`src/rtl/qar_timer_wdt.sv`:
```
// qar_timer_wdt: memory-mapped prescaled timer and kickable watchdog on the qar_core data bus.
// Every decoded access gets a one-cycle registered response; irq_timer is a level output of the pending flags.
module qar_timer_wdt #(
    parameter logic [31:0] BASE_ADDR = 32'h4000_0000,
    parameter int          CNT_WIDTH = 32
) (
    input  logic        clk,
    input  logic        rst_n,
    input  logic        mem_valid,
    input  logic        mem_we,
    input  logic [31:0] mem_addr,
    input  logic [31:0] mem_wdata,
    output logic        mem_ready,
    output logic [31:0] mem_rdata,
    output logic        irq_timer,
    input  logic        irq_timer_ack,
    output logic        wdt_bite
);

    localparam logic [2:0] OFF_CTRL     = 3'd0;
    localparam logic [2:0] OFF_TMR_LOAD = 3'd1;
    localparam logic [2:0] OFF_TMR_CNT  = 3'd2;
    localparam logic [2:0] OFF_STATUS   = 3'd3;
    localparam logic [2:0] OFF_WDT_LOAD = 3'd4;
    localparam logic [2:0] OFF_WDT_KICK = 3'd5;
    localparam logic [2:0] OFF_PRESCALE = 3'd6;
    localparam logic [CNT_WIDTH-1:0] CNT_ONE = CNT_WIDTH'(1);

    typedef enum logic {S_IDLE = 1'b0, S_RESP = 1'b1} state_t;

    state_t                 r_state, w_state_nxt;
    logic [31:0]            r_rdata;
    logic                   r_tmr_en, r_tmr_irq_en, r_auto_reload, r_wdt_en, r_wdt_irq_en;
    logic                   r_wdt_en_d;
    logic [CNT_WIDTH-1:0]   r_tmr_load, r_tmr_count, r_wdt_load, r_wdt_count;
    logic                   r_tmr_expired, r_wdt_expired, r_tmr_pend, r_wdt_pend;
    logic [15:0]            r_prescale, r_pre_cnt;

    logic        w_hit, w_accept, w_wr, w_w1c, w_w1c_tmr, w_w1c_wdt;
    logic [2:0]  w_off;
    logic [31:0] w_rd_data;
    logic        w_pre_run, w_tick;
    logic        w_wr_tcnt, w_tmr_step, w_tmr_fire;
    logic        w_kick, w_wdt_rise, w_wdt_reload, w_wdt_step, w_wdt_fire;
    logic        w_unused;

    assign w_hit     = mem_valid && (mem_addr[31:5] == BASE_ADDR[31:5]);
    assign w_accept  = (r_state == S_IDLE) && w_hit;
    assign w_off     = mem_addr[4:2];
    assign w_wr      = w_accept && mem_we;
    assign w_w1c     = w_wr && (w_off == OFF_STATUS);
    assign w_w1c_tmr = w_w1c && mem_wdata[0];
    assign w_w1c_wdt = w_w1c && mem_wdata[2];
    assign w_unused  = ^mem_addr[1:0];

    always_ff @(posedge clk or negedge rst_n) begin
        if (!rst_n) begin
            r_state <= S_IDLE;
            r_rdata <= '0;
        end else begin
            r_state <= w_state_nxt;
            if (w_accept)
                r_rdata <= mem_we ? '0 : w_rd_data;
        end
    end

    always_comb begin
        w_state_nxt = r_state;
        mem_ready   = 1'b0;
        mem_rdata   = '0;
        case (r_state)
            S_IDLE: if (w_hit) w_state_nxt = S_RESP;
            S_RESP: begin
                mem_ready   = 1'b1;
                mem_rdata   = r_rdata;
                w_state_nxt = S_IDLE;
            end
            default: w_state_nxt = S_IDLE;
        endcase
    end

    always_comb begin
        w_rd_data = '0;
        case (w_off)
            OFF_CTRL:     w_rd_data = {26'd0, r_wdt_irq_en, r_wdt_en, 1'b0,
                                       r_auto_reload, r_tmr_irq_en, r_tmr_en};
            OFF_TMR_LOAD: w_rd_data = 32'(r_tmr_load);
            OFF_TMR_CNT:  w_rd_data = 32'(r_tmr_count);
            OFF_STATUS:   w_rd_data = {29'd0, r_wdt_expired, 1'b0, r_tmr_expired};
            OFF_WDT_LOAD: w_rd_data = 32'(r_wdt_load);
            OFF_PRESCALE: w_rd_data = {16'd0, r_prescale};
            default:      w_rd_data = '0;
        endcase
    end

    // >= keeps the tick period sane if PRESCALE is lowered below the running count
    assign w_pre_run = r_tmr_en | r_wdt_en;
    assign w_tick    = w_pre_run && (r_pre_cnt >= r_prescale);

    assign w_wr_tcnt  = w_wr && (w_off == OFF_TMR_CNT);
    assign w_tmr_step = w_tick && r_tmr_en && !w_wr_tcnt;
    assign w_tmr_fire = w_tmr_step && (r_tmr_count == CNT_ONE);

    assign w_kick       = w_wr && (w_off == OFF_WDT_KICK) && (mem_wdata == 32'h0000_005A);
    assign w_wdt_rise   = r_wdt_en && !r_wdt_en_d;
    assign w_wdt_reload = w_kick || w_wdt_rise;
    assign w_wdt_step   = w_tick && r_wdt_en && !w_wdt_reload && (r_wdt_count != '0);
    assign w_wdt_fire   = w_wdt_step && (r_wdt_count == CNT_ONE);

    always_ff @(posedge clk or negedge rst_n) begin
        if (!rst_n) begin
            r_tmr_en      <= 1'b0;
            r_tmr_irq_en  <= 1'b0;
            r_auto_reload <= 1'b0;
            r_wdt_en      <= 1'b0;
            r_wdt_irq_en  <= 1'b0;
            r_wdt_en_d    <= 1'b0;
            r_tmr_load    <= '0;
            r_wdt_load    <= '0;
            r_prescale    <= '0;
            r_pre_cnt     <= '0;
        end else begin
            r_wdt_en_d <= r_wdt_en;
            if (w_wr && (w_off == OFF_CTRL)) begin
                r_tmr_en      <= mem_wdata[0];
                r_tmr_irq_en  <= mem_wdata[1];
                r_auto_reload <= mem_wdata[2];
                r_wdt_en      <= mem_wdata[4];
                r_wdt_irq_en  <= mem_wdata[5];
            end
            if (w_wr && (w_off == OFF_TMR_LOAD)) r_tmr_load <= CNT_WIDTH'(mem_wdata);
            if (w_wr && (w_off == OFF_WDT_LOAD)) r_wdt_load <= CNT_WIDTH'(mem_wdata);
            if (w_wr && (w_off == OFF_PRESCALE)) r_prescale <= mem_wdata[15:0];
            if (!w_pre_run || w_tick)
                r_pre_cnt <= '0;
            else
                r_pre_cnt <= r_pre_cnt + 16'd1;
        end
    end

    always_ff @(posedge clk or negedge rst_n) begin
        if (!rst_n) begin
            r_tmr_count <= '0;
            r_wdt_count <= '0;
        end else begin
            if (w_wr_tcnt)
                r_tmr_count <= CNT_WIDTH'(mem_wdata);
            else if (w_tmr_fire)
                r_tmr_count <= r_auto_reload ? r_tmr_load : '0;
            else if (w_tmr_step && (r_tmr_count != '0))
                r_tmr_count <= r_tmr_count - CNT_ONE;

            if (w_wdt_reload)
                r_wdt_count <= r_wdt_load;
            else if (w_wdt_step)
                r_wdt_count <= r_wdt_count - CNT_ONE;
        end
    end

    // A new expiry outranks a simultaneous W1C or acknowledge
    always_ff @(posedge clk or negedge rst_n) begin
        if (!rst_n) begin
            r_tmr_expired <= 1'b0;
            r_wdt_expired <= 1'b0;
            r_tmr_pend    <= 1'b0;
            r_wdt_pend    <= 1'b0;
        end else begin
            r_tmr_expired <= w_tmr_fire || (r_tmr_expired && !w_w1c_tmr);
            r_wdt_expired <= w_wdt_fire || (r_wdt_expired && !w_w1c_wdt);
            r_tmr_pend    <= (w_tmr_fire && r_tmr_irq_en) ||
                             (r_tmr_pend && !irq_timer_ack && !w_w1c_tmr);
            r_wdt_pend    <= (w_wdt_fire && r_wdt_irq_en) ||
                             (r_wdt_pend && !irq_timer_ack && !w_w1c_wdt);
        end
    end

    assign irq_timer = r_tmr_pend | r_wdt_pend;
    assign wdt_bite  = r_wdt_expired & r_wdt_en;

endmodule
```
`config.mk`:
```
export PLATFORM = ihp-sg13g2
export DESIGN_NAME = qar_timer_wdt
export DESIGN_NICKNAME = d
export VERILOG_FILES = /design/src/rtl/qar_timer_wdt.sv
export SDC_FILE = /design/constraint.sdc
export NUM_CORES = 1
export LEC_CHECK = 0
export ABC_AREA = 1
export BUFFER_PORTS_ARGS = -buffer_cell sg13g2_buf_1
export CAP_MARGIN = 10
export CORE_MARGIN = 20
export CORE_UTILIZATION = 50
export DETAILED_ROUTE_END_ITERATION = 10
export PLACE_DENSITY = 0.76
export SYNTH_ARGS = -nofsm -noshare
export SYNTH_HDL_FRONTEND = slang
export SYNTH_SLANG_ARGS = --single-unit
```
`constraint.sdc`:
```
create_clock -name clk -period 2.2 [get_ports clk]
set_input_delay 0.22 -clock clk [delete_from_list [all_inputs] [get_ports clk]]
set_output_delay 0.22 -clock clk [all_outputs]
set_load 0.05 [all_outputs]
```
==> results of run 1 <==
## power by group through the flow
stage | Sequential, mW | Clock (mW) | Combinational (mW)
after CTS | 4.98 | 3.16 | 0.170
after global routing | 4.97 | 3.28 | 0.189
after global placement | 5.02 | 0 | 0.166
after floorplan | 5.02 | 0 | 0.0384
after detailed placement | 5.02 | 0 | 0.169
final | 4.98 | 3.16 | 0.173
## worst paths after layout
kind	startpoint	endpoint	slack, ns	cells past startpoint
hold reg to reg	r_rdata[2]	r_rdata[2]	0.29	2
setup reg to reg	r_prescale[2]	r_tmr_count[30]	0.19	19
hold / removal	mem_addr[25]	r_state	0.15	4
setup / recovery	r_prescale[2]	r_tmr_count[30]	0.19	19
min in group asynchronous	rst_n	r_rdata[3]	0.39	2
max in group asynchronous	rst_n	r_rdata[22]	1.24	4
## routing by layer
layer,vias up,track usage [%],wire length [um]
Metal1,5576,-,-
Metal3,408,17.42,22110
Metal2,4941,24.48,23210
Metal4,2,0.05046,2255
Metal5,-,0,4
## cells by family (layout without fill, tap and decap cells)
family	count (synthesis)	count (layout)	synth area share, %
XOR/XNOR	11	11	0.7606
AND/OR/NAND/NOR	795	795	30.93
AO/OA/AOI/OAI	262	262	12.36
flip-flops	203	203	47.38
buffers and inverters	265	471	8.575
## through the flow
step / hold WS, ns / instances / area [um^2] / power, mW / util (%)
floorplan: 0.1911 / 1536 / 20990 / 5.061 / -
global placement: 0.2797 / 1708 / 22120 / 5.185 / 54.01
detailed placement: 0.2823 / 1708 / 22120 / 5.188 / 54.01
CTS: 0.1365 / 1742 / 23560 / 8.305 / 57.51
global route: 0.1495 / 1742 / 23560 / 8.446 / 57.52
finish: 0.1509 / 1742 / 23560 / 8.313 / 57.52
## synth_stat cells, types with 4 or more instances
master	n
nand4_1	17
xnor2_1	8
and2_1	20
a21oi_1	31
nand2b_1	30
nor2_1	154
and3_1	8
dfrbpq_1	203
buf_4	8
nor4_1	25
buf_8	6
a221oi_1	25
nand2_2	18
nand3b_1	5
inv_1	176
nor3_1	51
inv_2	4
nor2_2	15
buf_1	57
nor2b_1	15
a22oi_1	42
buf_2	10
nand3_1	42
o21ai_1	162
nand2_1	382
## layout make-up
| type | count | area [um^2] |
|---|---|---|
| Multi-Input combinational cell | 1068 | 9252 |
| Sequential cell | 203 | 9945 |
| Clock buffer | 34 | 1433 |
| Fill cell | 2301 | 17400 |
| Timing Repair Buffer | 253 | 1894 |
| Inverter | 184 | 1038 |
## timing repair
item,CTS,global route
resized for setup,0,1
setup buffers,0,0
setup endpoints to repair,0,19
hold endpoints to repair,0,0
hold buffers,0,0
## worst register-to-register path, stage by stage (launching register included)
cell and delay, ns:
dfrbpq_1 0.22, xor2_1 0.13, nor2b_1 0.07, nand2_1 0.07, nand2_1 0.04, nand2_1 0.05
nand2_1 0.04, nand2_1 0.04, nand2_1 0.03, nand2_1 0.05, nand2_1 0.04, nand2_1 0.05
nand2_1 0.05, nand2_1 0.09, nand2_2 0.12, nand3_1 0.30, buf_2 0.21, o21ai_1 0.15
nand2b_1 0.11, nand2_1 0.05
## state kept, by name, indices dropped and copies added, names as in the netlist, 16 cells and up
register,flops
r_pre_cnt,16
r_prescale,16
r_rdata,32
r_tmr_count,32
r_tmr_load,32
r_wdt_count,32
r_wdt_load,32
==> results_dict.tcl, run 1 <==
set metrics [dict create \
    outcome "complete, no violations" \
    wl_per_cell_um 27.31 \
    clkTransAtPathRegs_ns 0.03 \
    cts_sinks 203 \
    cts_htree_levels 2 \
    post_synth.cell_area_avg_um2 13.67 \
    grt_usage_pct 10.31 \
    synth_top_area_cell "dfrbpq_1" \
    grt_overflow_total 0 \
    taps 0 \
    synth.cell_area_um2 20990 \
    dieArea_um2 59980 \
    drt-initial-drc-count 745 \
    cp_num_buf_inv 1 \
    tightest_slew_ns 0.5846 \
    setup_viol 0 \
    grt_pass1_wl_um 72560 \
    io_pins 104 \
    switching_share_pct 14.74 \
    fin_crit_ns 2.011 \
    irDropWorstVdd_mv 16.04 \
    firstDrtPassIters 4 \
    dr_total_vias 10930 \
    mostFrequentLayoutCell "nand2_1" \
    post-place-ws_ns 0.03380 \
    ys_ff_latch 203 \
    totalNegativeSetupSlack_ns 0 \
    critPathLaunchType "flop" \
    grt_max_degree 9 \
    rsz0062_at_grt "no" \
    cts_made_buffers 31 \
    start_util_pct 51.24 \
    period_share_pct 91.42 \
    power_frac_clock_pct 38.1 \
    rows 53 \
    drv_cap 0 \
    cp.arrival_ns 2.21 \
    synthFlopType "dfrbpq_1" \
    nets 1810 \
    combPwrFrac_pct 2.1 \
    n_antenna_cell 0 \
    required_ns 2.40 \
    leakagePower_nw 1196 \
    clock_latency_ns 0.32 \
    power_density_nw_per_um2 352.8 \
    die_w_um 244.9 \
    finalHoldViolations 0 \
    drcViolationCount 0 \
    synth_top_area_share_pct 47.38 \
    hold_class "input port to flop" \
    yosysUniqueCellTypes 37 \
    viasPerCell 6.273 \
    die_h_um 244.9 \
    gp_congestion 0.4965 \
    crit_path_end_kind "flop" \
    antenna_left 0 \
    critPathMaxFanout 7 \
    worst_path_most_repeated_cell "nand2_1" \
    drv_fanout 0 \
    antenna_found_initial 0 \
    path_cells "xor2_1 > nor2b_1 > nand2_1 > nand2_1 > nand2_1 > nand2_1 > nand2_1 > nand2_1 > nand2_1 > nand2_1 > nand2_1 > nand2_1 > nand2_1 > nand2_2 > nand3_1 > buf_2 > o21ai_1 > nand2b_1 > nand2_1" \
    maxSlewHeadroom_pct 76.68 \
    critPathTopFamily "simple AND/OR/NAND/NOR gates" \
    drive_gt1_share_pct 6.200 \
    clockRootBuffer "buf_8" \
    max-clock-path-buffers 3 \
    worst_slack_ns 0.1888 \
    slowest_stage "nand3_1" \
    layout_common_cells "nand2_1 (381), buf_1 (230), dfrbpq_1 (203)" \
    critical_path.max_stage_delay_ns 0.30 \
    yosys_warnings 1 \
    worst-setup-path-type "flop to flop" \
    netlist_instances 1536 \
    grt_pass1_vias 10590 \
    p_int_mw 7.086 \
    yosysSeqAreaShare_pct 47.38 \
    slew_viol_final 0 \
    synth_area_leaders "dfrbpq_1 (47%), nand2_1 (13%), o21ai_1 (7.0%)" \
    routed_wl_um 47580 \
    hpwl_um 38950 \
    area_growth_pct 12.24 \
    fmax_mhz 497.2 \
    cts_tree "built" \
    p_switching_mw 1.226 \
    core_region_area_um2 40970 \
    port_buffers 101 \
    finClkSkew_ns 0.02426 \
    pwr-share-seq_pct 59.9 \
    synth_fp_nets 1605 \
]
No activity file was read; power rests on OpenSTA's default activity.
==> run 2: changes to the inputs <==
==> constraint.sdc (replaced) <==
create_clock -name clk -period 2.15 [get_ports clk]
set_input_delay 0.215 -clock clk [delete_from_list [all_inputs] [get_ports clk]]
set_output_delay 0.215 -clock clk [all_outputs]
set_load 0.05 [all_outputs]
==> run 2 against run 1 <==
Effect of this change: clock skew fell by 0.012 ns; utilization rose by 0.075 points; worst hold slack got worse by 0.011 ns; first-iteration DRC count fell by 4.2%.
==> results_dict.tcl, run 2 (same netlist as run 1, synthesis figures left out) <==
set metrics [dict create \
    clock_latency_ns 0.31 \
    grt_max_degree 9 \
    grtUsagemetal4_pct 0.3100 \
    drv_fanout 0 \
    use_metal3_pct 17.31 \
    antenna_left 0 \
    cp.arrival_ns 2.14 \
    irDropWorstVdd_mv 10.62 \
    cts_tree "built" \
    dr_wl_metal4_um 2508 \
    worst-setup-path-type "flop to flop" \
    drive_gt1_share_pct 5.552 \
    leakagePower_nw 1196 \
    slew_viol_final 0 \
    port_buffers 101 \
    fmax_mhz 510.8 \
    antenna_found_initial 0 \
    die_w_um 244.9 \
    rsz0062_at_grt "no" \
    rows 53 \
    outcome "complete, no violations" \
    maxSlewHeadroom_pct 76.88 \
    nets 1815 \
    drcViolationCount 0 \
    setup_viol 0 \
    grt_pass1_wl_um 71770 \
    max-clock-path-buffers 3 \
    metal2_usage_pct 23.65 \
    power_density_nw_per_um2 359.9 \
    wl_per_cell_um 26.84 \
    hpwl_um 38500 \
    taps 0 \
    grt_overflow_total 0 \
    viasPerCell 6.173 \
    clkTransAtPathRegs_ns 0.03 \
    fillers 2287 \
    crit_path_end_kind "flop" \
    wl_metal3_um 22160 \
    io_pins 104 \
    firstDrtPassIters 4 \
    cts_made_buffers 31 \
    cts_sinks 203 \
    routed_wl_um 46890 \
    wl_metal2_um 22140 \
    critPathLaunchType "flop" \
    grt_usage_pct 10.16 \
    tightest_slew_ns 0.5797 \
    required_ns 2.33 \
    gp_congestion 0.5013 \
    start_util_pct 51.24 \
    finClkSkew_ns 0.01191 \
    dieArea_um2 59980 \
    ctsHoldBuffers 0 \
    busiest_layer "Metal2" \
    n_antenna_cell 0 \
    grt_pass1_vias 10450 \
    dr_total_vias 10780 \
    layout_common_cells "nand2_1 (380), buf_1 (247), dfrbpq_1 (203)" \
    mostFrequentLayoutCell "nand2_1" \
    period_share_pct 91.05 \
    clockRootBuffer "buf_8" \
    critPathMaxFanout 8 \
    drv_cap 0 \
    cts_htree_levels 2 \
    finalHoldViolations 0 \
    drt-initial-drc-count 714 \
    fin_crit_ns 1.958 \
    totalNegativeSetupSlack_ns 0 \
    hold_class "input port to flop" \
    core_region_area_um2 40970 \
    die_h_um 244.9 \
    area_growth_pct 12.39 \
    power_mw 8.492 \
]
==> run 2: layout make-up <==
type | count | area [um^2] | area share (%)
clock buffer | 34 | 1433 | 6.076
inverter | 184 | 1038 | 4.399
multi-input combinational | 1068 | 9255 | 39.23
sequential | 203 | 9945 | 42.15
timing repair buffer | 258 | 1921 | 8.144
==> run 2: final timing paths <==
kind | startpoint | to | slack [ns] | cells after the start
min in group asynchronous | rst_n | r_prescale[1] | 0.31 | 1
max | r_tmr_count[1] | r_tmr_count[10] | 0.19 | 16
min | irq_timer_ack | r_wdt_pend | 0.14 | 3
min reg2reg | r_rdata[16] | r_rdata[16] | 0.29 | 2
max reg2reg | r_tmr_count[1] | r_tmr_count[10] | 0.19 | 16
max in group asynchronous | rst_n | r_wdt_load[29] | 1.22 | 4
==> run 2: metal layers <==
| layer | up-vias | part of all wire, % |
|---|---|---|
| Metal1 | 5581 | - |
| Metal2 | 4785 | 47 |
| Metal3 | 408 | 47 |
| Metal4 | 10 | 5.3 |
| Metal5 | - | 0.18 |
==> run 2: repair_timing <==
action | 4_1_cts | 5_1_grt
endpoints found under the setup margin | 0 | 14
setup buffers | 0 | 2
gates resized for setup | 0 | 2
==> run 2: through the flow <==
step | worst slack, ns | instance area (um^2) | utilization [%] | hold slack (ns) | instances
2_1_floorplan | 0.4698 | 20990 | - | 0.1911 | 1536
3_3_place_gp | 0.07944 | 22140 | 54.04 | 0.2785 | 1711
3_5_place_dp | 0.05669 | 22140 | 54.04 | 0.2824 | 1711
4_1_cts | 0.1570 | 23570 | 57.54 | 0.1155 | 1745
5_1_grt | 0.004521 | 23590 | 57.59 | 0.1163 | 1747
6_report | 0.1924 | 23590 | 57.59 | 0.1401 | 1747
==> run 2: power breakdown <==
group / switching [mW] / internal (mW)
combinational: 0.134 / 0.0434
sequential: 0.000000112 / 5.09
clock: 1.10 / 2.12
total: 1.24 / 7.25
==> run 2: worst max-delay path, cell delays in order (launching register included) <==
cell	delay (ns)
dfrbpq_1	0.25
nor3_2	0.16
nand2_2	0.10
nor2_2	0.15
nand2_2	0.14
inv_4	0.05
nand2_2	0.09
nor2b_2	0.14
nand2_1	0.08
nand3_1	0.09
nand2_2	0.12
inv_8	0.05
buf_8	0.08
buf_1	0.15
nor2_1	0.06
nand2_1	0.04
nand2_1	0.07
==> run 3: changes to the inputs <==
--- a/config.mk
+++ b/config.mk
@@ -12,6 +12,8 @@
 export CORE_UTILIZATION = 50
 export DETAILED_ROUTE_END_ITERATION = 10
 export PLACE_DENSITY = 0.76
+export REMOVE_ABC_BUFFERS = 1
+export SKIP_CTS_REPAIR_TIMING = 1
 export SYNTH_ARGS = -nofsm -noshare
 export SYNTH_HDL_FRONTEND = slang
 export SYNTH_SLANG_ARGS = --single-unit
==> run 3 against run 2 <==
Effect of this change: total power up 0.17%; utilization is 0.12 points higher; highest routed layer unchanged; clock skew up 0.0028 ns; first-iteration DRC count is 1.8% lower; largest cell class unchanged.
==> results_dict.tcl, run 3 (same netlist as run 1, synthesis figures left out) <==
set metrics [dict create \
    outcome "complete, no violations" \
    cp-startpoint "r_prescale[2]" \
    top_layer_used "Metal5" \
    dieArea_um2 59980 \
    drcViolationCount 0 \
    port_buffers 101 \
    firstDrtPassIters 5 \
    fmax_mhz 508.9 \
    grt_pass1_wl_um 72830 \
    reg2reg_slack_ns 0.19 \
    leakagePower_nw 1195 \
    wl_per_cell_um 26.91 \
    clockRootBuffer "buf_8" \
    max-clock-path-buffers 3 \
    finalHoldViolations 0 \
    mostFrequentLayoutCell "nand2_1" \
    start_util_pct 51.24 \
    grt_usage_pct 10.19 \
    n_antenna_cell 0 \
    drt-initial-drc-count 701 \
    die_h_um 244.9 \
    period_share_pct 91.39 \
    clkTransAtPathRegs_ns 0.03 \
    finClkSkew_ns 0.01472 \
    drive_gt1_share_pct 6.525 \
    layout_common_cells "nand2_1 (380), buf_1 (230), dfrbpq_1 (203)" \
    wl_metal2_um 23210 \
    hold_class "input port to flop" \
    hp-start "irq_timer_ack" \
    cp.arrival_ns 2.15 \
    r2r-start "r_prescale[2]" \
    grt_pass1_vias 10690 \
    critPathMaxFanout 8 \
    slew_viol_final 0 \
    power_density_nw_per_um2 359.8 \
    core_region_area_um2 40970 \
    rows 53 \
    area_growth_pct 12.62 \
    dr_total_vias 10850 \
    viasPerCell 6.210 \
    gp_congestion 0.5708 \
    cts_htree_levels 2 \
    power_frac_clock_pct 38.1 \
    grt_max_degree 9 \
    switching_share_pct 14.74 \
    combPwrFrac_pct 2.1 \
    r2r_cells 20 \
    setup_viol 0 \
    irDropWorstVdd_mv 6.290 \
    dr_wl_metal4_um 2001 \
    p_switching_mw 1.254 \
    critPathLaunchType "flop" \
    cts_tree "built" \
    wl_metal3_um 21790 \
    crit_path_end_kind "flop" \
    die_w_um 244.9 \
    pwr-share-seq_pct 59.9 \
    drv_fanout 0 \
    hpwl_um 37550 \
    rsz0062_at_grt "no" \
    antenna_found_initial 0 \
    p_int_mw 7.251 \
    placed_cell_area_um2 22190 \
    cts_made_buffers 31 \
    cts_sinks 203 \
    drv_cap 0 \
    postLayoutCellArea_um2 23640 \
    required_ns 2.34 \
    taps 0 \
    grt_overflow_total 0 \
    clock_latency_ns 0.31 \
    crit_path_end "r_tmr_count[7]" \
    routed_wl_um 47010 \
    r2r-end "r_tmr_count[7]" \
    io_pins 104 \
    nets 1815 \
    worst-setup-path-type "flop to flop" \
    tightest_slew_ns 0.4399 \
    totalNegativeSetupSlack_ns 0 \
    power_mw 8.506 \
    fin_crit_ns 1.965 \
    antenna_left 0 \
    maxSlewHeadroom_pct 82.46 \
]
run 3: cell types whose count changed in the layout (fill, tap and decap cells not counted):
cell   change
buf_8      -1
buf_2     +12
buf_1     -17
buf_4      +6
run 3: worst max-delay path, stage by stage, from the launching register on:
cell and delay, ns:
dfrbpq_1 0.22, xor2_1 0.12, nor2b_1 0.06, nand2_1 0.06, nand2_1 0.04, nand2_1 0.05
nand2_1 0.04, nand2_1 0.05, nand2_1 0.04, nand2_1 0.05, nand2_1 0.04, nand2_1 0.05
nand2_1 0.07, nand2_1 0.11, nand2_2 0.11, buf_2 0.16, nand3_1 0.12, buf_2 0.18
o21ai_1 0.15, nand2_1 0.09, nand2_1 0.04
run 3: layout make-up:
cell class | instances | area, um^2
Inverter | 184 | 1038
Multi-Input combinational cell | 1068 | 9255
Timing Repair Buffer | 258 | 1970
Sequential cell | 203 | 9945
Clock buffer | 34 | 1433
Fill cell | 2272 | 17320
run 3: worst min path at each step:
stage	to	slack [ns]	cells past startpoint
6_report	r_tmr_pend	0.13	3
5_1_grt	r_tmr_pend	0.11	3
4_1_cts	r_tmr_pend	0.11	3
3_5_place_dp	r_rdata[31]	0.28	2
3_3_place_gp	r_pre_cnt[0]	0.27	1
2_1_floorplan	r_wdt_en_d	0.24	0
run 3: power groups by stage:
stage | registers, mW | clock network, mW | logic (mW)
after floorplan | 5.14 | 0 | 0.0350
after global placement | 5.14 | 0 | 0.172
after detailed placement | 5.14 | 0 | 0.174
after CTS | 5.09 | 3.24 | 0.175
after global routing | 5.09 | 3.37 | 0.194
final | 5.09 | 3.24 | 0.177
run 3: stage by stage:
step                util (%)  hold WS [ns]  setup WS, ns  std cells
finish                 57.71        0.1333        0.1852       1747
global route           57.71        0.1148       0.01167       1747
CTS                    57.66        0.1126       0.02738       1746
detailed placement     54.16        0.2815       0.04086       1712
global placement       54.16        0.2742        0.1155       1712
floorplan                  -        0.2423       -0.8154       1455
run 3: per-layer routing:
layer | vias up | GRT usage (%)
Metal1 | 5570 | -
Metal2 | 4947 | 24.72
Metal3 | 330 | 16.79
Metal4 | 2 | 0.07209
Metal5 | - | 0
